## src/rtl/clk_tick_pkg.sv

```systemverilog
// Shared definitions for the slow-clock tick recovery block.
package clk_tick_pkg;

  typedef enum logic [1:0] {
    S_IDLE   = 2'd0,
    S_FIRST  = 2'd1,
    S_CHECK  = 2'd2,
    S_LOCKED = 2'd3
  } state_t;

  // A missing edge is declared once the counter reaches this many ratios.
  localparam int TIMEOUT_MULT = 2;

endpackage

```

## src/rtl/sync_rise_detect.sv

```systemverilog
// Two-flop synchroniser plus a delay flop; flags the cycle after a rising edge settles.
module sync_rise_detect (
  input  logic iClk,
  input  logic iRst,
  input  logic iAsync,
  output logic oRise
);

  logic r_s1;
  logic r_s2;
  logic r_s3;

  always_ff @(posedge iClk or negedge iRst) begin
    if (!iRst) begin
      r_s1 <= 1'b0;
      r_s2 <= 1'b0;
      r_s3 <= 1'b0;
    end else begin
      r_s1 <= iAsync;
      r_s2 <= r_s1;
      r_s3 <= r_s2;
    end
  end

  assign oRise = r_s2 & ~r_s3;

endmodule

```

## src/rtl/clk_tick_recover.sv

```systemverilog
// Turns a slow asynchronous square wave into a one-cycle enable, measures its
// period and tracks lock against the expected ratio.
module clk_tick_recover
  import clk_tick_pkg::*;
#(
  parameter int RATIO      = 10,
  parameter int TOL        = 0,
  parameter int LOCK_COUNT = 4,
  parameter int WIDTH      = 8
) (
  input  logic             iClk,
  input  logic             iRst,
  input  logic             iSlowClk,
  output logic             oTick,
  output logic [WIDTH-1:0] oPeriod,
  output logic             oLocked,
  output logic             oErr,
  output logic [1:0]       oDbgState
);

  localparam int MW = $clog2(LOCK_COUNT + 1);
  localparam logic [WIDTH-1:0] CNT_MAX     = '1;
  localparam logic [WIDTH-1:0] TIMEOUT_CNT = WIDTH'(TIMEOUT_MULT * RATIO);
  localparam logic [WIDTH:0]   RATIO_X     = (WIDTH+1)'(RATIO);
  localparam logic [WIDTH:0]   TOL_X       = (WIDTH+1)'(TOL);
  localparam logic [MW-1:0]    LOCK_TARGET = MW'(LOCK_COUNT);

  logic             w_rise;
  state_t           r_state;
  state_t           w_next;
  logic [WIDTH-1:0] r_cnt;
  logic [MW-1:0]    r_match_cnt;
  logic [MW-1:0]    w_match_inc;
  logic [WIDTH:0]   w_cnt_x;
  logic [WIDTH:0]   w_diff;
  logic             w_match;
  logic             w_timeout;
  logic             w_measure;
  logic             w_compare;
  logic             w_err;
  logic             w_inc_match;
  logic             w_clr_match;
  logic             r_tick;
  logic             r_err;
  logic             r_locked;
  logic [WIDTH-1:0] r_period;

  sync_rise_detect u_sync (
    .iClk   (iClk),
    .iRst   (iRst),
    .iAsync (iSlowClk),
    .oRise  (w_rise)
  );

  // Distance from the ratio is taken one bit wider so it can never wrap.
  assign w_cnt_x     = {1'b0, r_cnt};
  assign w_diff      = (w_cnt_x >= RATIO_X) ? (w_cnt_x - RATIO_X) : (RATIO_X - w_cnt_x);
  assign w_match     = (w_diff <= TOL_X);
  assign w_timeout   = (r_state != S_IDLE) && !w_rise && (r_cnt == TIMEOUT_CNT);
  assign w_match_inc = r_match_cnt + MW'(1);

  always_ff @(posedge iClk or negedge iRst) begin
    if (!iRst) begin
      r_state <= S_IDLE;
    end else begin
      r_state <= w_next;
    end
  end

  always_comb begin
    w_next = r_state;
    case (r_state)
      S_IDLE: begin
        if (w_rise) w_next = S_FIRST;
      end
      S_FIRST: begin
        if (w_rise)         w_next = S_CHECK;
        else if (w_timeout) w_next = S_IDLE;
      end
      S_CHECK: begin
        if (w_rise) begin
          if (w_match && (w_match_inc == LOCK_TARGET)) w_next = S_LOCKED;
        end else if (w_timeout) begin
          w_next = S_IDLE;
        end
      end
      S_LOCKED: begin
        if (w_rise) begin
          if (!w_match) w_next = S_CHECK;
        end else if (w_timeout) begin
          w_next = S_IDLE;
        end
      end
      default: w_next = S_IDLE;
    endcase
  end

  always_comb begin
    w_measure   = w_rise && (r_state != S_IDLE);
    w_compare   = w_rise && ((r_state == S_CHECK) || (r_state == S_LOCKED));
    w_err       = w_timeout || (w_compare && !w_match);
    w_inc_match = w_compare && w_match && (r_state == S_CHECK);
    w_clr_match = w_err || (r_state == S_IDLE) || (r_state == S_FIRST);
  end

  // An edge restarts the count even from idle so the first period is exact.
  always_ff @(posedge iClk or negedge iRst) begin
    if (!iRst) begin
      r_cnt <= '0;
    end else if (w_rise) begin
      r_cnt <= WIDTH'(1);
    end else if (r_state == S_IDLE) begin
      r_cnt <= '0;
    end else if (r_cnt != CNT_MAX) begin
      r_cnt <= r_cnt + WIDTH'(1);
    end
  end

  always_ff @(posedge iClk or negedge iRst) begin
    if (!iRst) begin
      r_match_cnt <= '0;
    end else if (w_clr_match) begin
      r_match_cnt <= '0;
    end else if (w_inc_match) begin
      r_match_cnt <= w_match_inc;
    end
  end

  always_ff @(posedge iClk or negedge iRst) begin
    if (!iRst) begin
      r_tick   <= 1'b0;
      r_err    <= 1'b0;
      r_locked <= 1'b0;
      r_period <= '0;
    end else begin
      r_tick   <= w_rise;
      r_err    <= w_err;
      r_locked <= (r_state == S_LOCKED);
      if (w_measure) r_period <= r_cnt;
    end
  end

  assign oTick     = r_tick;
  assign oErr      = r_err;
  assign oLocked   = r_locked;
  assign oPeriod   = r_period;
  assign oDbgState = r_state;

endmodule

```

## config.mk

```make
export PLATFORM = ihp-sg13g2
export DESIGN_NAME = clk_tick_recover
export DESIGN_NICKNAME = d
export VERILOG_FILES = /design/src/rtl/clk_tick_pkg.sv /design/src/rtl/sync_rise_detect.sv /design/src/rtl/clk_tick_recover.sv
export SDC_FILE = /design/constraint.sdc
export NUM_CORES = 1
export LEC_CHECK = 0
export BUFFER_PORTS_ARGS = -buffer_cell sg13g2_buf_2
export CAP_MARGIN = 20
export CORE_AREA = 18 18 81 84
export DETAILED_ROUTE_END_ITERATION = 16
export DIE_AREA = 0 0 99 102
export PLACE_DENSITY = 0.81
export SKIP_LAST_GASP = 1
export SLEW_MARGIN = 20
export SYNTH_ARGS = -nofsm -noshare
export SYNTH_HDL_FRONTEND = slang
export SYNTH_SLANG_ARGS = --single-unit
```

## constraint.sdc

```tcl
create_clock -name iClk -period 2 [get_ports iClk]
set_clock_uncertainty 0.15 [all_clocks]
set_input_delay 0.6 -clock iClk [delete_from_list [all_inputs] [get_ports iClk]]
set_output_delay 0.6 -clock iClk [all_outputs]
set_load 0.01 [all_outputs]
```

* Word level (Yosys, flattened, before mapping)
Index checks and enable logic that the tools add are counted.
Word-level totals: register bits 27, bits of input ports 3, output and inout bits 13, logic and storage cells 60
Cells by class: add/sub/neg operators 4, order comparisons 2, equal/unequal tests 9, muxes and demuxes 14, bitwise logic cells 2, reductions and logical operators 19
Operators by type and width (count):
- 2-to-1 mux 8 bit | 3
- 2-to-1 mux 2 bit | 7
- less-or-equal comparator 9 x 1 -> 1 bit, second input constant | 1
- 2-to-1 mux 9 bit | 1
- subtractor 4 x 8 -> 9 bit, first input constant | 1
- subtractor 8 x 4 -> 9 bit, second input constant | 1
- adder 8 x 1 -> 8 bit, second input constant | 1
- == test 8 x 5 -> 1 bit, second input constant | 1
- >= comparator 8 x 4 -> 1 bit, second input constant | 1
- logical AND 1 bit | 8
- != test 8 bit, second input constant | 1
- case mux 2 bit (4 select lines) | 1
- 2-to-1 mux 3 bit | 2
- != test 3 bit, second input constant | 2
- == test 2 bit, second input constant | 2
- logical OR 1 bit | 4
- nonzero test 2 bit | 2
- adder 3 x 1 -> 3 bit, second input constant | 1
- == test 3 bit, second input constant | 1
- AND reduction 3 bit | 1
- nonzero test 3 bit | 1
- == test 2 x 1 -> 1 bit, second input constant | 1
- zero test 1 bit | 2
- zero test 2 bit | 1
- other kinds (3) | 3

* Depth between registers and ports, before layout
Gate-level depths: netlist (run 1).
word-level depth 9, depth in mapped cells 6, gate-level depth less buffers 5

* Hierarchy
A second synthesis (run 1) with hierarchy kept.
Second synthesis, totals: cell total of the unflattened synthesis 115, area, all modules 2199.0 um^2
Modules (own cells, without submodules):
- clk_tick_recover | times used 1, cells an instance 111, area an instance 2039.3 um^2, sequential area each 1175.7 um^2
- sync_rise_detect | times used 1, cells an instance 4, area an instance 159.7 um^2, sequential area each 147.0 um^2

* Worst setup path after synthesis (run 1)
Ideal clock, no wire load.
path kind register to register, start point register r_cnt[0], end point register r_match_cnt[1], library setup time 138 ps, arrival 980 ps, required time 1712 ps, path slack 732 ps, stages on the path, launching flop included 6, path buffers 1, period minus slack after synthesis 1268 ps, path through dfrbpq_1 > or4_2 > or3_1 > buf_4 > or3_1 > a221oi_1
On the way: longest elaborated chain between the ends 9, elaborated cells on any way between the ends 16, classes of those cells add/sub: 2; order compare: 2; eq/ne: 1; mux: 2; reduce/logical: 9
Ends and longest elaborated chain:
- start, declared | line clk_tick_recover.sv:31 | logic [WIDTH-1:0] r_cnt;
- start signal, assigned | line clk_tick_recover.sv:115 | r_cnt <= r_cnt + WIDTH'(1);
- subtractor 4 x 8 -> 9 bit (tied with other cells) | line clk_tick_recover.sv:57 | assign w_diff = (w_cnt_x >= RATIO_X) ? (w_cnt_x - RATIO_X) : (RATIO_X - w_cnt_x);
- 2-to-1 mux 9 bit | line clk_tick_recover.sv:57
- less-or-equal comparator 9 x 1 -> 1 bit | line clk_tick_recover.sv:58 | assign w_match = (w_diff <= TOL_X);
- zero test 1 bit | line clk_tick_recover.sv:101 | w_err = w_timeout || (w_compare && !w_match);
- logical AND 1 bit | line clk_tick_recover.sv:101
- logical OR 1 bit | line clk_tick_recover.sv:101
- logical OR 1 bit (2 in series) | line clk_tick_recover.sv:103 | w_clr_match = w_err || (r_state == S_IDLE) || (r_state == S_FIRST);
- 2-to-1 mux 3 bit / nonzero test 2 bit (equally long branches)
- end signal, assigned | line clk_tick_recover.sv:125 | r_match_cnt <= w_match_inc;
- end, declared | line clk_tick_recover.sv:32 | logic [MW-1:0] r_match_cnt;
Several ways; a longest one is shown, not always the timed one. A chain may end at the register's enable or synchronous reset.

* Final worst setup path (run 1)
start point register r_cnt[0], end point register r_match_cnt[0]
Same word-level chain as after synthesis.

==> impl_metrics.toml, run 1 <==
[yosys]
yosysWarnings = 1
ys_seq_elements = 27
netlist_instances = 110
ys_types = 27
synth_area_per_cell_um2 = 20.2
synth_nets = 113
seq_area_frac_synth_pct = 59.4
synth_area_mm2 = 0.00223

[global_routing]
grt_max_degree = 9
antenna_found_initial = 0
grt_pass1_vias = 855
grt_usage_pct = 5.07
grt_overflow = 0
grt_pass1_wl_um = 5420

[timing]
max_slew_margin_pct = 90.3
setup_tns_ns = 0
setup_viol = 0
max_freq_mhz = 717
drv_fanout = 0
hold_viol_final = 0
rsz0062_at_grt = "false"
worstMarginPinSlew_ns = 0.242
min_period_over_period_pct = 69.7
period_minus_slack_ns = 1.39
slew_violations = 0

[floorplanning]
coreArea_mm2 = 0.00401
fp-row-count = 17
initial_utilization_pct = 55.5
die_height_um = 102
floorplan.die_area_mm2 = 0.0101
die_w_um = 99
ios = 16
tap_cells = 0

[clock_network]
cts.clk_slew.worst_paths_ns = 0.07
cts_tree = "done"
cts-buffers-inserted = 5
cts_root_buf = "buf_2"
postCtsSetupRepairBufs = 0
insertion_delay_ns = 0.20
cts.sinks = 27
cts.repair.resized = 0
clockBufferDepth = 2
cts-htree-levels = 2
hold_buffers = 0

[drt]
drc = 0
detail_route.wl_per_cell_um = 25.7
drt-initial-drc-count = 103
vias_per_cell = 6.68
wl_metal4_um = 184
vias = 888
route.final.wire_length_um = 3420
wl_metal2_um = 1880
wl_metal3_um = 1360
first_pass_iters = 4
antenna_left = 0

[critical_path]
crit_type = "reg2reg"
required_ns = 1.91
startpoint_type = "register"
critical_path.max_fanout = 8
endpoint_kind = "register"
critPathArrivalTime_ns = 1.30

[job]
drv_cap = 0

[cells_and_area]
fill_cells = 207
final_cell_area_mm2 = 0.00241
final_cell_mix = "dfrbpq_1, buf_2, nor2_1"
areaGrowthSynthToFinish_pct = 8.39
num-nets-final = 137
drive_above_1_share_pct = 21.8
antenna_cells = 0
layout_commonest_cell = "dfrbpq_1"

[power]
ir_worst_vdd_mv = 2.62
p_per_area_mw_per_mm2 = 543
p_leak_nw = 111

[worst_hold_path]
hp-class = "reg2reg"

[placement]
place_hpwl_um = 2640
port_buffers = 15
gp_congestion = 0.455
placed_area_mm2 = 0.00236

[status]
outcome = "completed"
==> worst paths after layout <==
| kind | from | slack, ns | cells after the start | endpoint |
|---|---|---|---|---|
| max | r_cnt[0]$_DFFE_PN0P_ | 0.61 | 4 | r_match_cnt[0]$_DFFE_PN0P_ |
| min | u_sync.r_s1$_DFF_PN0_ | 0.06 | 0 | u_sync.r_s2$_DFF_PN0_ |
| max reg2reg | r_cnt[0]$_DFFE_PN0P_ | 0.61 | 4 | r_match_cnt[0]$_DFFE_PN0P_ |
| min reg2reg | u_sync.r_s1$_DFF_PN0_ | 0.06 | 0 | u_sync.r_s2$_DFF_PN0_ |
| max in group asynchronous | iRst | 0.96 | 2 | u_sync.r_s2$_DFF_PN0_ |
| min in group asynchronous | iRst | 0.46 | 1 | r_cnt[7]$_DFFE_PN0P_ |
==> Yosys cell counts (all sizes together) <==
cell type / n / share of area (%)
or3: 5 / 2.9
nand3: 1 / 0.41
dfrbpq: 27 / 59
or2: 4 / 1.7
nor2: 10 / 3.4
a21oi: 8 / 3.3
mux2: 9 / 7.4
nand3b: 2 / 1.1
nand4: 2 / 0.98
nand2b: 6 / 2.4
inv: 5 / 1.3
nor4: 2 / 1.5
or4: 3 / 2.2
buf: 3 / 1.6
nor2b: 2 / 0.81
nand2: 4 / 1.3
nor3: 6 / 2.4
a221oi: 3 / 2.0
and4: 2 / 1.4
o21ai: 6 / 2.4
==> report_power, final <==
group	switching [mW]	total [mW]	internal (mW)
clock	0.0998	0.152	0.0517
combinational	0.127	0.242	0.115
sequential	0.0590	0.917	0.858
total	0.285	1.31	1.03
==> cell families (layout without fill, tap and decap cells) <==
logic type | after synthesis | after routing | synth area share (%)
AOI/OAI and AO/OA | 17 | 17 | 7.66
buffers and inverters | 8 | 31 | 2.93
DFF | 27 | 27 | 59.4
muxes | 9 | 9 | 7.42
and+or+nand+nor | 49 | 49 | 22.6
==> flip-flops by register name, summed over array words and instances (netlist names), 2 cells and up <==
signal,flops
oPeriod,8
r_cnt,8
oDbgState,2
r_match_cnt,3
==> worst max-delay path, stage by stage (launching register included) <==
cell	delay, ns
dfrbpq_1	0.25
or4_2	0.31
or3_1	0.23
or3_1	0.17
a221oi_1	0.15
==> stage by stage <==
step | util, % | cells | power, mW | hold slack (ns) | setup WS [ns]
after CTS | 60.2 | 133 | 1.32 | 0.0585 | 0.615
after detailed placement | 58.9 | 127 | 1.18 | 0.0391 | 0.648
after global placement | 58.9 | 127 | 1.16 | 0.0370 | 0.714
after global routing | 60.2 | 133 | 1.37 | 0.0653 | 0.549
final | 60.2 | 133 | 1.31 | 0.0558 | 0.605
after floorplan | - | 110 | 1.08 | 0.0336 | 0.732
==> cell type report <==
class	instances	area [µm²]	area share [%]
clock inverters	1	5.44	0.226
flip-flops and latches	27	1320	54.8
clock buffers	5	45.4	1.88
multi-input cells	75	838	34.7
repair buffers	20	172	7.14
inverters	5	29.0	1.20
==> routing by layer <==
metal	global-route usage, %	vias up	part of all wire (%)
Metal4	0	0	5.4
Metal3	6.95	36	40
Metal2	14.1	388	55
Metal5	0	-	0
Metal1	-	464	-
No activity file was read; power rests on OpenSTA's default activity.
==> inputs of run 2 (changes only) <==
--- a/config.mk
+++ b/config.mk
@@ -7,10 +7,9 @@
 export LEC_CHECK = 0
 export BUFFER_PORTS_ARGS = -buffer_cell sg13g2_buf_2
 export CAP_MARGIN = 20
-export CORE_AREA = 18 18 81 84
+export CORE_UTILIZATION = 50
 export DETAILED_ROUTE_END_ITERATION = 16
-export DIE_AREA = 0 0 99 102
-export PLACE_DENSITY = 0.81
+export PLACE_DENSITY = 0.75
 export SKIP_LAST_GASP = 1
 export SLEW_MARGIN = 20
 export SYNTH_ARGS = -nofsm -noshare
==> constraint.sdc (replaced) <==
create_clock -name iClk -period 1.25 [get_ports iClk]
set_clock_uncertainty 0.15 [all_clocks]
set_input_delay 0.375 -clock iClk [delete_from_list [all_inputs] [get_ports iClk]]
set_output_delay 0.375 -clock iClk [all_outputs]
set_load 0.01 [all_outputs]
==> run 2 against run 1 <==
Worst setup slack got worse by 0.59 ns. Sequential cell count unchanged. Final area increased by 4.2%. Core utilization decreased by 1.1 points. Sequential share of layout area decreased by 2.2 points. Hold slack improved by 0.0022 ns. Global-route usage decreased by 0.38 points. Critical endpoint is now r_match_cnt[2]$_DFFE_PN0P_. Combinational power increased by 74%. Critical path depth increased by 1. Via count decreased by 1.6%. First-iteration DRC count decreased by 50%. Register-to-register slack got worse by 0.59 ns.
==> impl_metrics.toml, run 2 (synthesized netlist as in run 1, its figures left out) <==
[cells_and_area]
layout_commonest_cell = "dfrbpq_1"
fill_cells = 212
num-nets-final = 147
antenna_cells = 0
areaGrowthSynthToFinish_pct = 13.0
multiInputGateArea_um2 = 856
final_cell_area_mm2 = 0.00251
drive_above_1_share_pct = 24.5
final_cell_mix = "dfrbpq_1, buf_2, buf_1"
seqCellArea_mm2 = 0.00132

[clock_network]
clockBufferDepth = 2
cts_tree = "done"
cts-buffers-inserted = 5
insertion_delay_ns = 0.20
cts.sinks = 27
cts.clk_slew.worst_paths_ns = 0.08
cts-htree-levels = 2
cts_root_buf = "buf_2"

[timing]
period_minus_slack_ns = 1.23
slew_violations = 0
worstMarginPinSlew_ns = 0.249
max_freq_mhz = 810
setup_tns_ns = 0
hold_viol_final = 0
min_period_over_period_pct = 98.8
max_slew_margin_pct = 90.1
layout_setup_ws_ns = 0.0153
rsz0062_at_grt = "true"
drv_fanout = 0
setup_viol = 0

[floorplanning]
die_height_um = 102
initial_utilization_pct = 52.3
tap_cells = 0
coreArea_mm2 = 0.00426
floorplan.die_area_mm2 = 0.0103
ios = 16
fp-row-count = 17
die_w_um = 102

[critical_path]
cp_top_family = "simple AND/OR/NAND/NOR gates"
critical_path.max_fanout = 4
critPathBufInv = 1
reg2reg_to = "r_match_cnt[2]$_DFFE_PN0P_"
max_stage_delay_ns = 0.26
timing.reg2reg.setup_slack_ns = 0.02
rr_startpoint = "r_cnt[0]$_DFFE_PN0P_"
startpoint_type = "register"
crit_path_cell_trace = "or4_2 > buf_4 > nor4_2 > or2_2 > a221oi_1"
required_ns = 1.17
r2r_cells = 5
critPathArrivalTime_ns = 1.15
crit_start = "r_cnt[0]$_DFFE_PN0P_"
endpoint_kind = "register"
critPathSlowestCell = "or4_2"
crit_type = "reg2reg"

[global_routing]
grt_usage_pct = 4.69
grt_max_degree = 9
grt_pass1_vias = 860
grt_overflow = 0
antenna_found_initial = 0
grt_pass1_wl_um = 5300

[worst_hold_path]
hold_path_depth = 0
hp-class = "reg2reg"
hold_end = "u_sync.r_s2$_DFF_PN0_"
min_from = "u_sync.r_s1$_DFF_PN0_"

[placement]
gp_congestion = 0.460
port_buffers = 15
pre_cts_slack_ns = 0.00184
placed_area_mm2 = 0.00242
place_hpwl_um = 2500

[drt]
drc = 0
drt-initial-drc-count = 51
wl_metal3_um = 1390
vias_per_cell = 6.11
detail_route.wl_per_cell_um = 22.9
route.final.wire_length_um = 3280
vias = 874
first_pass_iters = 3
wl_metal2_um = 1840
wl_metal4_um = 51
antenna_left = 0

[power]
p_total_mw = 2.12
p_leak_nw = 123
ir_worst_vdd_mv = 4.83
p_per_area_mw_per_mm2 = 844

[job]
drv_cap = 0

[status]
outcome = "completed"
[run 2: cell types whose count changed in the layout (fill, tap and decap cells not counted), moves of 2 or more]
cell / before / now
nor3_1: 6 / 4
buf_2: 20 / 22
nor3_2: 0 / 2
buf_1: 5 / 12
[run 2: routing by layer]
| metal | GRT usage [%] | share of wire (%) |
|---|---|---|
| Metal5 | 0 | 0 |
| Metal4 | 0 | 1.6 |
| Metal3 | 6.95 | 42 |
| Metal2 | 12.6 | 56 |
[run 2: repair_timing]
item,4_1_cts,5_1_grt
gates resized for setup,0,3
hold buffers,0,0
pin swaps,4,5
setup buffers,1,2
setup endpoints to repair,3,7
cloned,0,0
[run 2: through the flow]
| step | std cells | hold WS (ns) | util (%) |
|---|---|---|---|
| 3_3_place_gp | 134 | 0.0358 | 56.8 |
| 3_5_place_dp | 134 | 0.0374 | 56.8 |
| 6_report | 143 | 0.0580 | 59.1 |
| 4_1_cts | 141 | 0.0602 | 58.1 |
| 2_1_floorplan | 110 | 0.0336 | - |
| 5_1_grt | 143 | 0.0645 | 59.1 |
[run 2: how the worst max path moves through the flow]
stage / depth (start not counted) / end
floorplan: 5 / r_match_cnt[1]$_DFFE_PN0P_
global placement: 4 / r_match_cnt[2]$_DFFE_PN0P_
detailed placement: 4 / r_match_cnt[2]$_DFFE_PN0P_
CTS: 4 / r_match_cnt[2]$_DFFE_PN0P_
global route: 5 / oDbgState[0]$_DFFE_PN0P_
finish: 5 / r_match_cnt[2]$_DFFE_PN0P_
[run 2: worst reg2reg max path: cells and delay by family (launching register included)]
family                 cells  stage delay (ns)
flip-flops                 1             0.20
AND/OR/NAND/NOR            3             0.59
buffers and inverters      1             0.10
AO/OA/AOI/OAI              1             0.07
[run 2: final cells by class]
type | instances | area share, %
clock buffer | 5 | 1.80
clock inverter | 1 | 0.216
inverter | 5 | 1.15
multi-input combinational | 75 | 34.1
sequential | 27 | 52.6
timing repair buffer | 30 | 10.2
[run 2: where the power goes]
| group | internal, mW | switching (mW) | total (mW) |
|---|---|---|---|
| Clock | 0.0830 | 0.161 | 0.244 |
| Sequential | 1.37 | 0.0842 | 1.46 |
| Combinational | 0.209 | 0.214 | 0.422 |
| Total | 1.66 | 0.459 | 2.12 |
